==> config.mk <==
export PLATFORM = asap7
export DESIGN_NAME = div_issue_ctrl
export DESIGN_NICKNAME = d
export VERILOG_FILES = /design/src/rtl/cpu_defs.sv /design/src/rtl/div_issue_ctrl.sv
export SDC_FILE = /design/constraint.sdc
export NUM_CORES = 1
export LEC_CHECK = 0
export ABC_AREA = 0
export ABC_CLOCK_PERIOD_IN_PS = 413
export BUFFER_PORTS_ARGS = -buffer_cell BUFx4_ASAP7_75t_R
export CORE_MARGIN = 2
export CORE_UTILIZATION = 40
export CORNER = TC
export CTS_CLUSTER_SIZE = 16
export DETAILED_ROUTE_END_ITERATION = 12
export PLACE_DENSITY = 0.69
export SYNTH_ARGS = -nofsm -noshare
export SYNTH_HDL_FRONTEND = slang
export SYNTH_SLANG_ARGS = --single-unit
export TNS_END_PERCENT = 100
==> constraint.sdc <==
# times in ps, capacitances in fF
create_clock -name clk -period 413 [get_ports clk]
set_input_delay 103.25 -clock clk [delete_from_list [all_inputs] [get_ports clk]]
set_output_delay 103.25 -clock clk [all_outputs]
set_load 1 [all_outputs]
==> src/rtl/cpu_defs.sv <==
// Shared CPU definitions used by the execute-stage divider controller.
package cpu_defs;

    localparam int DATA_W      = 32;
    localparam int REM_MSB     = 63;
    localparam int REM_LSB     = 32;
    localparam int QUO_MSB     = 31;
    localparam int QUO_LSB     = 0;
    localparam int DIV_TIMEOUT = 64;

    typedef enum logic [1:0] {
        ST_IDLE   = 2'd0,
        ST_WAIT   = 2'd1,
        ST_DONE   = 2'd2,
        ST_CANCEL = 2'd3
    } div_state_e;

endpackage

==> src/rtl/div_issue_ctrl.sv <==
// Issues DIV/DIVU to the multi-cycle divider, stalls EX while it runs and
// writes HI/LO on completion; aborts on flush or watchdog expiry.
module div_issue_ctrl
    import cpu_defs::*;
#(
    parameter int TIMEOUT = DIV_TIMEOUT
) (
    input  logic              clk,
    input  logic              rst,
    input  logic              op_valid_i,
    input  logic              op_signed_i,
    input  logic [DATA_W-1:0] op_a_i,
    input  logic [DATA_W-1:0] op_b_i,
    input  logic              flush_i,
    output logic              stall_req_o,
    output logic              div_start_o,
    output logic              div_signed_o,
    output logic [DATA_W-1:0] div_dividend_o,
    output logic [DATA_W-1:0] div_divider_o,
    output logic              div_cancel_o,
    input  logic [63:0]       div_result_i,
    input  logic              div_success_i,
    output logic              hilo_we_o,
    output logic [DATA_W-1:0] hi_o,
    output logic [DATA_W-1:0] lo_o,
    output logic              timeout_o
);

    localparam int WD_W = $clog2(TIMEOUT);

    div_state_e        r_state;
    div_state_e        w_state_nxt;
    logic [WD_W-1:0]   r_wd;
    logic [1:0]        r_drain;
    logic [DATA_W-1:0] r_a;
    logic [DATA_W-1:0] r_b;
    logic              r_signed;
    logic [DATA_W-1:0] r_hi;
    logic [DATA_W-1:0] r_lo;
    logic              w_issue;
    logic              w_wd_expired;

    assign w_issue      = op_valid_i & ~flush_i;
    assign w_wd_expired = (r_wd == WD_W'(TIMEOUT - 1));

    always_comb begin
        w_state_nxt  = r_state;
        stall_req_o  = 1'b0;
        div_start_o  = 1'b0;
        div_cancel_o = 1'b0;
        hilo_we_o    = 1'b0;
        timeout_o    = 1'b0;
        case (r_state)
            ST_IDLE: begin
                stall_req_o = w_issue;
                if (w_issue) begin
                    w_state_nxt = ST_WAIT;
                end
            end
            ST_WAIT: begin
                stall_req_o = 1'b1;
                div_start_o = 1'b1;
                if (flush_i) begin
                    w_state_nxt = ST_CANCEL;
                end else if (w_wd_expired) begin
                    w_state_nxt = ST_CANCEL;
                    timeout_o   = 1'b1;
                end else if (div_success_i) begin
                    w_state_nxt = ST_DONE;
                end
            end
            ST_DONE: begin
                // Start drops here, which releases the divider from its end state.
                hilo_we_o   = 1'b1;
                w_state_nxt = ST_IDLE;
            end
            ST_CANCEL: begin
                div_cancel_o = 1'b1;
                // A zero-divisor run can still raise success after cancel; wait it out.
                if (r_drain == 2'd2 && !div_success_i) begin
                    w_state_nxt = ST_IDLE;
                end
            end
            default: w_state_nxt = ST_IDLE;
        endcase
    end

    always_ff @(posedge clk) begin
        if (rst) begin
            r_state  <= ST_IDLE;
            r_wd     <= '0;
            r_drain  <= 2'd0;
            r_a      <= '0;
            r_b      <= '0;
            r_signed <= 1'b0;
            r_hi     <= '0;
            r_lo     <= '0;
        end else begin
            r_state <= w_state_nxt;
            case (r_state)
                ST_IDLE: begin
                    if (w_issue) begin
                        r_a      <= op_a_i;
                        r_b      <= op_b_i;
                        r_signed <= op_signed_i;
                        r_wd     <= '0;
                    end
                end
                ST_WAIT: begin
                    r_wd    <= r_wd + WD_W'(1);
                    // Preloaded so the first CANCEL cycle counts as drain cycle one.
                    r_drain <= 2'd1;
                    if (w_state_nxt == ST_DONE) begin
                        r_hi <= div_result_i[REM_MSB:REM_LSB];
                        r_lo <= div_result_i[QUO_MSB:QUO_LSB];
                    end
                end
                ST_CANCEL: begin
                    if (r_drain != 2'd2) begin
                        r_drain <= r_drain + 2'd1;
                    end
                end
                default: ;
            endcase
        end
    end

    assign div_signed_o   = r_signed;
    assign div_dividend_o = r_a;
    assign div_divider_o  = r_b;
    assign hi_o           = r_hi;
    assign lo_o           = r_lo;

endmodule

==> reports/qor.yml, run 1 <==
clock_network:
  cts.sinks: 139
  clk_latency_ps: 83
  clock_path_buffers: 2
  htreeDepth: 4
  post-cts-setup-buffer-count: 0
  cts_buffers: 17
  post_cts_resized: 0
  cts_tree: "built"
  hold_buffers: 0
  clk_pin_slew_ps: 15
  cts-root-buf: "BUFx4"
yosys:
  synth_area_um2: 82.3
  synthCells: 637
  synth-seq-cells: 139
  synth_fp_nets: 771
  synthDistinctLibCells: 23
  syn_avg_cell_area_um2: 0.129
  ys.warnings.count: 1
  yosysSeqAreaShare_pct: 49.2
grt:
  grt_usage_pct: 7.94
  grt_pass1_vias: 5966
  overflow: 0
  grt_max_degree: 71
  grt_pass1_wl_um: 3390
place:
  io_buffer_count: 267
  gp_congestion: 0.542
  place_ws_ps: 84.0
  dp_hpwl_um: 1690
routing:
  routed_via_density: 6.51
  ant_nets: 0
  drc: 0
  wl_per_cell_um: 2.28
  routed-via-count: 6499
  route.final.wire_length_um: 2280
  firstDrtPassIters: 4
  drt_first_iter_violations: 188
timing:
  fin_tns_setup_ps: 0
  drv_slew: 0
  hold_viol: 0
  fin_crit_sh_pct: 96.8
  worst_pin_slew_ps: 126
  slew_headroom_pct: 60.7
  setup_ws_ps: 13.3
  finClkSkew_ps: 4.68
  timing.fmax_ghz: 2.50
  hold_slack_ps: 43.0
  setup_viol: 0
  rsz0062_at_grt: "false"
  fin_crit_ps: 400
power:
  power_uw: 1060
  powerDensity_nw_per_um2: 9180
  cellLeakagePower_uw: 0.127
  peakVddDrop_mv: 3.02
status:
  outcome: "finished, final reports clean"
worst_setup_path:
  ff2ff_setup_slack_ps: 99
  crit_chain: "INVx2 -> NAND2x2 -> OR4x1 -> INVx1 -> BUFx4"
  reg2reg_to: "div_dividend_o[22]$_SDFFE_PP0P_"
  critPathMaxFanout: 9
  cp_data_required_time_ps: 310
  r2r_cells: 5
  r2r-start: "r_state[0]$_SDFF_PP0_"
  worst_path_max_delay_cell: "DFFHQNx1"
  end_kind: "primary output"
  crit_type: "flip-flop to primary output"
  cpPeakStageDelay_ps: 75
  crit_arrival_ps: 296
  critPathLaunchType: "flip-flop"
cells_and_area:
  regArea_um2: 40.5
  drive_above_1_share_pct: 58.3
  final_common_cell: "BUFx4"
  multi_input_area_um2: 31.3
  final_nets: 1016
  fin_util_pct: 57.9
  area_delta_synth_final_pct: 40.8
  fillers: 1068
  antenna_cells: 0
  layout_common_cells: "BUFx4 (268), DFFHQNx1 (139), INVx1 (136), OA211x2 (133), AO21x1 (69)"
floorplanning:
  rows: 52
  initial_core_util_pct: 41.1
  ioPinCount: 268
  die_h_um: 18.3
  coreArea_um2: 200
  die_area_um2: 337
  die_w_um: 18.3
hold_path:
  hold_path_end: "r_wd[2]$_SDFFE_PP0P_"
  hp-start: "rst"
  hold_path.class: "primary input to flip-flop"
  hold_path_depth: 2
flow_run:
  drv_cap: 0
[layer usage]
layer  part of all wire [%]  wire [um]  vias up  track usage, %
M1                        -          -     2594               -
M2                       38        872     3309            16.9
M3                       36        830      453            11.7
M4                       18        414      141            7.63
M5                      7.2        164        2            3.80
M6                        0          0        0               0
M7                        0          0        -               0
[power by group]
| part | total (uW) | switching [uW] | internal [uW] |
|---|---|---|---|
| clock | 468 | 172 | 296 |
| combinational | 159 | 60.3 | 98.7 |
| sequential | 437 | 6.90 | 430 |
[cell type report]
cell class | instances | area share (%)
inverters | 140 | 5.33
flip-flops and latches | 139 | 35.0
multi-input cells | 307 | 27.0
repair buffers | 277 | 24.5
clock buffers | 25 | 4.85
clock inverters | 7 | 0.767
well taps | 104 | 2.62
[synth_stat cells]
master	instances	area [um2]
BUFx6f	6	0.875
INVx1	137	5.99
AND4x1	2	0.204
AND3x1	5	0.437
NOR2x1	4	0.350
BUFx2	35	2.55
OA21x2	7	0.714
OA211x2	133	15.5
AOI21x1	1	0.117
AOI221x1	1	0.204
AO21x1	69	6.04
NAND2x2	1	0.146
OAI21x1	2	0.233
OR4x1	4	0.408
NAND2x1	4	0.350
AO221x1	1	0.146
NOR3x1	1	0.160
OR2x2	66	5.77
DFFHQNx1	139	40.5
OR3x1	4	0.350
AND2x2	2	0.175
INVx2	3	0.175
BUFx3	10	0.875
[critical path: cells and delay by family (launching register included)]
family / cells / cell delay (ps)
DFF: 1 / 75
buffers and inverters: 3 / 67
and+or+nand+nor: 2 / 70
[per-stage QoR]
| step | std cells | cell area [um2] |
|---|---|---|
| finish | 999 | 116 |
| global route | 999 | 116 |
| CTS | 999 | 116 |
| detailed placement | 967 | 109 |
| global placement | 967 | 109 |
| floorplan | 637 | 82.3 |
[worst max-delay path by stage]
stage                     slack (ps)           to                   from
after detailed placement          84  stall_req_o             op_valid_i
after CTS                         12    timeout_o  r_state[0]$_SDFF_PP0_
after global routing               2    timeout_o  r_state[0]$_SDFF_PP0_
after floorplan                   96  stall_req_o             op_valid_i
after global placement            83  stall_req_o             op_valid_i
final                             13    timeout_o  r_state[0]$_SDFF_PP0_
[cells by family after synthesis]
kind of cell / count (synthesis) / synth area share [%]
buffers and inverters: 191 / 12.7
and+or+nand+nor: 93 / 10.1
DFF: 139 / 49.2
AOI/OAI and AO/OA: 214 / 27.9
[sequential cells by signal, indices dropped and copies added (netlist names)]
| signal | count |
|---|---|
| div_dividend_o | 32 |
| div_divider_o | 32 |
| div_signed_o | 1 |
| hi_o | 32 |
| lo_o | 32 |
| r_drain | 2 |
| r_state | 2 |
| r_wd | 6 |
(Power assumes the default switching activity.)
==> run 2: changes to the inputs <==
CORE_UTILIZATION = 51   (was 40)
PLACE_DENSITY = 0.84   (was 0.69)
==> reports/qor.yml, run 2 (synthesized netlist as in run 1, its figures left out) <==
timing:
  fin_tns_setup_ps: 0  # unchanged
  timing.fmax_ghz: 2.54  # +1.5%
  drv_slew: 0  # unchanged
  hold_viol: 0  # unchanged
  rsz0062_at_grt: "false"
  setup_ws_ps: 19.1  # +5.85 ps
  worst_pin_slew_ps: 150  # +24.3 ps
  slew_headroom_pct: 53.0  # -7.6 points
  setup_viol: 0  # unchanged
  fin_crit_sh_pct: 95.4  # -1.4 points
  fin_crit_ps: 394  # -5.85 ps
  finClkSkew_ps: 5.38  # +0.700 ps
cells_and_area:
  fillers: 775  # -27%
  layout_common_cells: "BUFx4 (268), DFFHQNx1 (139), INVx1 (136), OA211x2 (133), AO21x1 (69)"
  finalNonFillerCells: 985  # -1.4%
  final_nets: 1014  # -0.20%
  area_delta_synth_final_pct: 40.4
  drive_above_1_share_pct: 58.2  # -0.093 points
  antenna_cells: 0  # unchanged
  final_common_cell: "BUFx4"
worst_setup_path:
  r2r_cells: 6  # +1
  reg2reg_to: "hi_o[3]$_SDFFE_PP0P_"
  critPathLaunchType: "flip-flop"
  cp_data_required_time_ps: 310  # about the same
  crit_arrival_ps: 291  # -6 ps
  startpoint: "r_state[0]$_SDFF_PP0_"
  ff2ff_setup_slack_ps: 78  # -21 ps
  critPathMaxFanout: 9  # unchanged
  end_kind: "primary output"
  crit_type: "flip-flop to primary output"
  r2r-start: "r_state[0]$_SDFF_PP0_"
grt:
  grt_usage_pct: 9.78  # +1.8 points
  grt_pass1_wl_um: 3490  # +2.8%
  grt_max_degree: 71  # unchanged
  overflow: 0  # unchanged
  grt_pass1_vias: 6466  # +8.4%
hold_path:
  hold_path.class: "primary input to flip-flop"
  hold_path_end: "r_wd[2]$_SDFFE_PP0P_"
  hold_path_depth: 2  # unchanged
  hp-start: "rst"
clock_network:
  clk_pin_slew_ps: 15  # about the same
  cts_tree: "built"
  post-cts-setup-buffer-count: 0  # unchanged
  cts-root-buf: "BUFx4"
  cts.sinks: 139  # unchanged
  hold_buffers: 0  # unchanged
  post_cts_resized: 0  # unchanged
  clk_latency_ps: 83  # about the same
  htreeDepth: 4  # unchanged
  cts_buffers: 17  # unchanged
  clock_path_buffers: 2  # unchanged
power:
  peakVddDrop_mv: 4.17  # +38%
  cellLeakagePower_uw: 0.128  # +0.10%
  powerDensity_nw_per_um2: 9240  # +0.69%
floorplanning:
  ioPinCount: 268  # unchanged
  die_w_um: 16.7  # -8.9%
  initial_core_util_pct: 52.5  # +11 points
  coreArea_um2: 157  # -22%
  die_h_um: 16.7  # -8.9%
  rows: 46  # -12%
  die_area_um2: 279  # -17%
routing:
  routed-via-count: 6672  # +2.7%
  drc: 0  # unchanged
  wl_per_cell_um: 2.33  # +2.0%
  drt_first_iter_violations: 307  # +63%
  ant_nets: 0  # unchanged
  route.final.wire_length_um: 2290  # +0.61%
  routed_via_density: 6.77  # +4.1%
  firstDrtPassIters: 4  # unchanged
flow_run:
  drv_cap: 0  # unchanged
place:
  dp_hpwl_um: 1760  # +4.1%
  place_ws_ps: 81.9  # -2.14 ps
  gp_congestion: 0.586  # +8.1%
  place_inst: 953  # -1.4%
  io_buffer_count: 267  # unchanged
status:
  outcome: "finished, final reports clean"
run 2: worst max-delay path, cell delays in order (launching register included):
cell and delay, ps:
DFFHQNx1 74, INVx2 31, NAND2x2 26, OR4x1 42, INVx1 10, BUFx4 24
run 2: cell type report:
| cell class | count | area [um2] | share of cell area [%] |
|---|---|---|---|
| flip-flops and latches | 139 | 40.5 | 35.1 |
| multi-input cells | 307 | 31.3 | 27.1 |
| repair buffers | 275 | 28.3 | 24.5 |
| inverters | 140 | 6.18 | 5.35 |
| clock buffers | 25 | 5.72 | 4.94 |
| well taps | 92 | 2.68 | 2.32 |
| clock inverters | 7 | 0.875 | 0.757 |
run 2: stage by stage:
step	total power, uW	hold slack (ps)	util [%]	cell area (um2)
4_1_cts	1070	39.6	73.7	116
6_report	1070	42.5	73.7	116
3_5_place_dp	610	73.7	69.5	109
3_3_place_gp	608	73.9	69.5	109
2_1_floorplan	535	68.6	-	82.3
5_1_grt	1090	38.5	73.7	116
run 2: worst max-delay path by stage:
stage               slack [ps]          end  depth (start not counted)
CTS                         16    timeout_o                          5
global placement            82  stall_req_o                          5
floorplan                   96  stall_req_o                          5
detailed placement          82  stall_req_o                          5
finish                      19    timeout_o                          5
global route                 6    timeout_o                          5
run 2: power by group:
part,switching [uW],internal [uW]
Sequential,7.01,430
Clock,169,302
Combinational,61.3,98.6
run 2: layer usage:
layer  vias up  wire length, um  GRT usage (%)
M7           -                0              0
M6           0                0              0
M5           0              184           5.20
M4         147              435           8.79
M3         520              906           15.9
M2        3415              768           19.0
M1        2590                -              -
==> run 3: changes to the inputs <==
--- a/config.mk
+++ b/config.mk
@@ -13,3 +13,4 @@
 export CORNER = TC
-export CTS_CLUSTER_SIZE = 16
+export CTS_CLUSTER_DIAMETER = 15
+export CTS_CLUSTER_SIZE = 8
 export DETAILED_ROUTE_END_ITERATION = 12
==> constraint.sdc (replaced) <==
# times in ps, capacitances in fF
create_clock -name clk -period 413 [get_ports clk]
set_input_delay 0 -clock clk [delete_from_list [all_inputs] [get_ports clk]]
set_output_delay 0 -clock clk [all_outputs]
set_load 1 [all_outputs]
==> reports/qor.yml, run 3 (synthesized netlist as in run 1, its figures left out) <==
cells_and_area:
  multi_input_area_um2: 31.3  # unchanged
  final_nets: 1343  # +32%
  finalNonFillerCells: 1314  # +33%
  area_delta_synth_final_pct: 68.0
  layout_common_cells: "BUFx2 (331), BUFx4 (268), DFFHQNx1 (139), INVx1 (136), OA211x2 (133)"
  antenna_cells: 0  # unchanged
  regArea_um2: 40.5  # unchanged
  fillers: 487  # -37%
  final_common_cell: "BUFx2"
  drive_above_1_share_pct: 69.5  # +11 points
worst_setup_path:
  critPathLaunchType: "flip-flop"
  crit_chain: "INVx2 -> NAND2x2 -> INVx2 -> BUFx3 -> BUFx4"
  critPathMaxFanout: 68  # +59
  crit_type: "flip-flop to primary output"
  cp_common_cell: "INVx2"
  worst_path_max_delay_cell: "DFFHQNx1"
  cp_data_required_time_ps: 413  # +103 ps
  cpPeakStageDelay_ps: 75  # about the same
  r2r_cells: 7  # +1
  path_depth: 5  # unchanged
  worst-path-buf-inv: 4  # +1
  crit_family: "buffers and inverters"
  end_kind: "primary output"
  crit_arrival_ps: 362  # +71 ps
floorplanning:
  die_w_um: 16.7  # unchanged
  die_h_um: 16.7  # unchanged
  ioPinCount: 268  # unchanged
  rows: 46  # unchanged
  initial_core_util_pct: 52.5  # unchanged
  coreArea_um2: 157  # unchanged
  die_area_um2: 279  # unchanged
routing:
  routed-via-count: 8719  # +31%
  ant_nets: 0  # unchanged
  drt_first_iter_violations: 322  # +4.9%
  route.final.wire_length_um: 3100  # +35%
  wl_per_cell_um: 2.36  # +1.2%
  drc: 0  # unchanged
  firstDrtPassIters: 4  # unchanged
  routed_via_density: 6.64  # -2.0%
grt:
  grt_pass1_wl_um: 4210  # +21%
  overflow: 0  # unchanged
  grtUsagem4_pct: 8.61  # -0.18 points
  use_m3_pct: 22.4  # +6.5 points
  grt_max_degree: 69  # -2.8%
  m2_usage_pct: 21.9  # +2.9 points
  grt_pass1_vias: 7678  # +19%
  grt_usage_pct: 11.8  # +2.0 points
  busiest_layer: "M3"
place:
  place_inst: 953  # unchanged
  io_buffer_count: 267  # unchanged
  dp_hpwl_um: 1770  # +1.0%
  gp_congestion: 0.582  # -0.70%
clock_network:
  cts_tree: "built"
  hold_buffers: 199  # +199
  post_cts_resized: 0  # unchanged
  clk_pin_slew_ps: 16  # about the same
  cts.sinks: 139  # unchanged
  clk_latency_ps: 82  # about the same
  clock_path_buffers: 2  # unchanged
  cts-root-buf: "BUFx4"
  cts_buffers: 17  # unchanged
  post-cts-setup-buffer-count: 0  # unchanged
  htreeDepth: 4  # unchanged
timing:
  worst_pin_slew_ps: 199  # +48.5 ps
  fin_crit_ps: 362  # -31.9 ps
  setup_viol: 0  # unchanged
  fin_tns_setup_ps: 0  # unchanged
  hold_viol: 0  # unchanged
  rsz0062_at_grt: "false"
  slew_headroom_pct: 37.9  # -15 points
  timing.fmax_ghz: 2.76  # +8.8%
  fin_crit_sh_pct: 87.7  # -7.7 points
  finClkSkew_ps: 4.78  # -0.609 ps
  drv_slew: 0  # unchanged
power:
  powerDensity_nw_per_um2: 7740  # -16%
  peakVddDrop_mv: 3.42  # -18%
  cellLeakagePower_uw: 0.152  # +19%
flow_run:
  drv_cap: 0  # unchanged
hold_path:
  hold_path.class: "primary input to flip-flop"
  hold_path_depth: 6  # +4
status:
  outcome: "finished, final reports clean"
run 3: final cells by class:
cell class / count / area share, %
Inverter: 140 / 4.47
Clock buffer: 25 / 3.57
Sequential cell: 139 / 29.3
Tap cell: 92 / 1.94
Clock inverter: 7 / 0.411
Timing Repair Buffer: 604 / 37.7
Multi-Input combinational cell: 307 / 22.6
run 3: final timing paths:
path,startpoint,end,slack (ps)
worst max-delay path,r_state[0]$_SDFF_PP0_,div_start_o,51
worst min-delay path,rst,r_drain[0]$_SDFFE_PP0P_,5
worst max register to register,r_state[0]$_SDFF_PP0_,lo_o[29]$_SDFFE_PP0P_,53
worst min register to register,div_divider_o[9]$_SDFFE_PP0P_,div_divider_o[9]$_SDFFE_PP0P_,76
run 3: where the power goes:
| group | internal, uW | switching (uW) |
|---|---|---|
| Combinational | 134 | 80.0 |
| Sequential | 430 | 7.82 |
| Clock | 252 | 165 |
| Total | 817 | 253 |
run 3: through the flow:
stage	utilization, %	hold WS [ps]	worst slack (ps)	instance area, um2	power (uW)
floorplan	-	-1.89	145	82.3	535
global placement	69.4	27.4	96.1	109	607
detailed placement	69.4	26.9	92.2	109	610
CTS	82.1	-24.5	40.5	129	1040
global route	88.1	0.997	28.8	138	1090
finish	88.1	5.06	51.0	138	1070
run 3: worst register-to-register path: stages, from the launching register on:
cell      delay, ps
DFFHQNx1         77
INVx2            29
NAND2x2          32
INVx2            15
BUFx3            55
AO21x1           85
OA211x2          38
BUFx2            23
run 3: metal layers:
metal / part of all wire, % / vias up / wire length, um
M7: 0.13 / - / 4
M6: 0 / 2 / 0
M5: 6.3 / 4 / 194
M3: 47 / 824 / 1460
M2: 31 / 4474 / 947
M1: - / 3248 / -
M4: 16 / 167 / 493
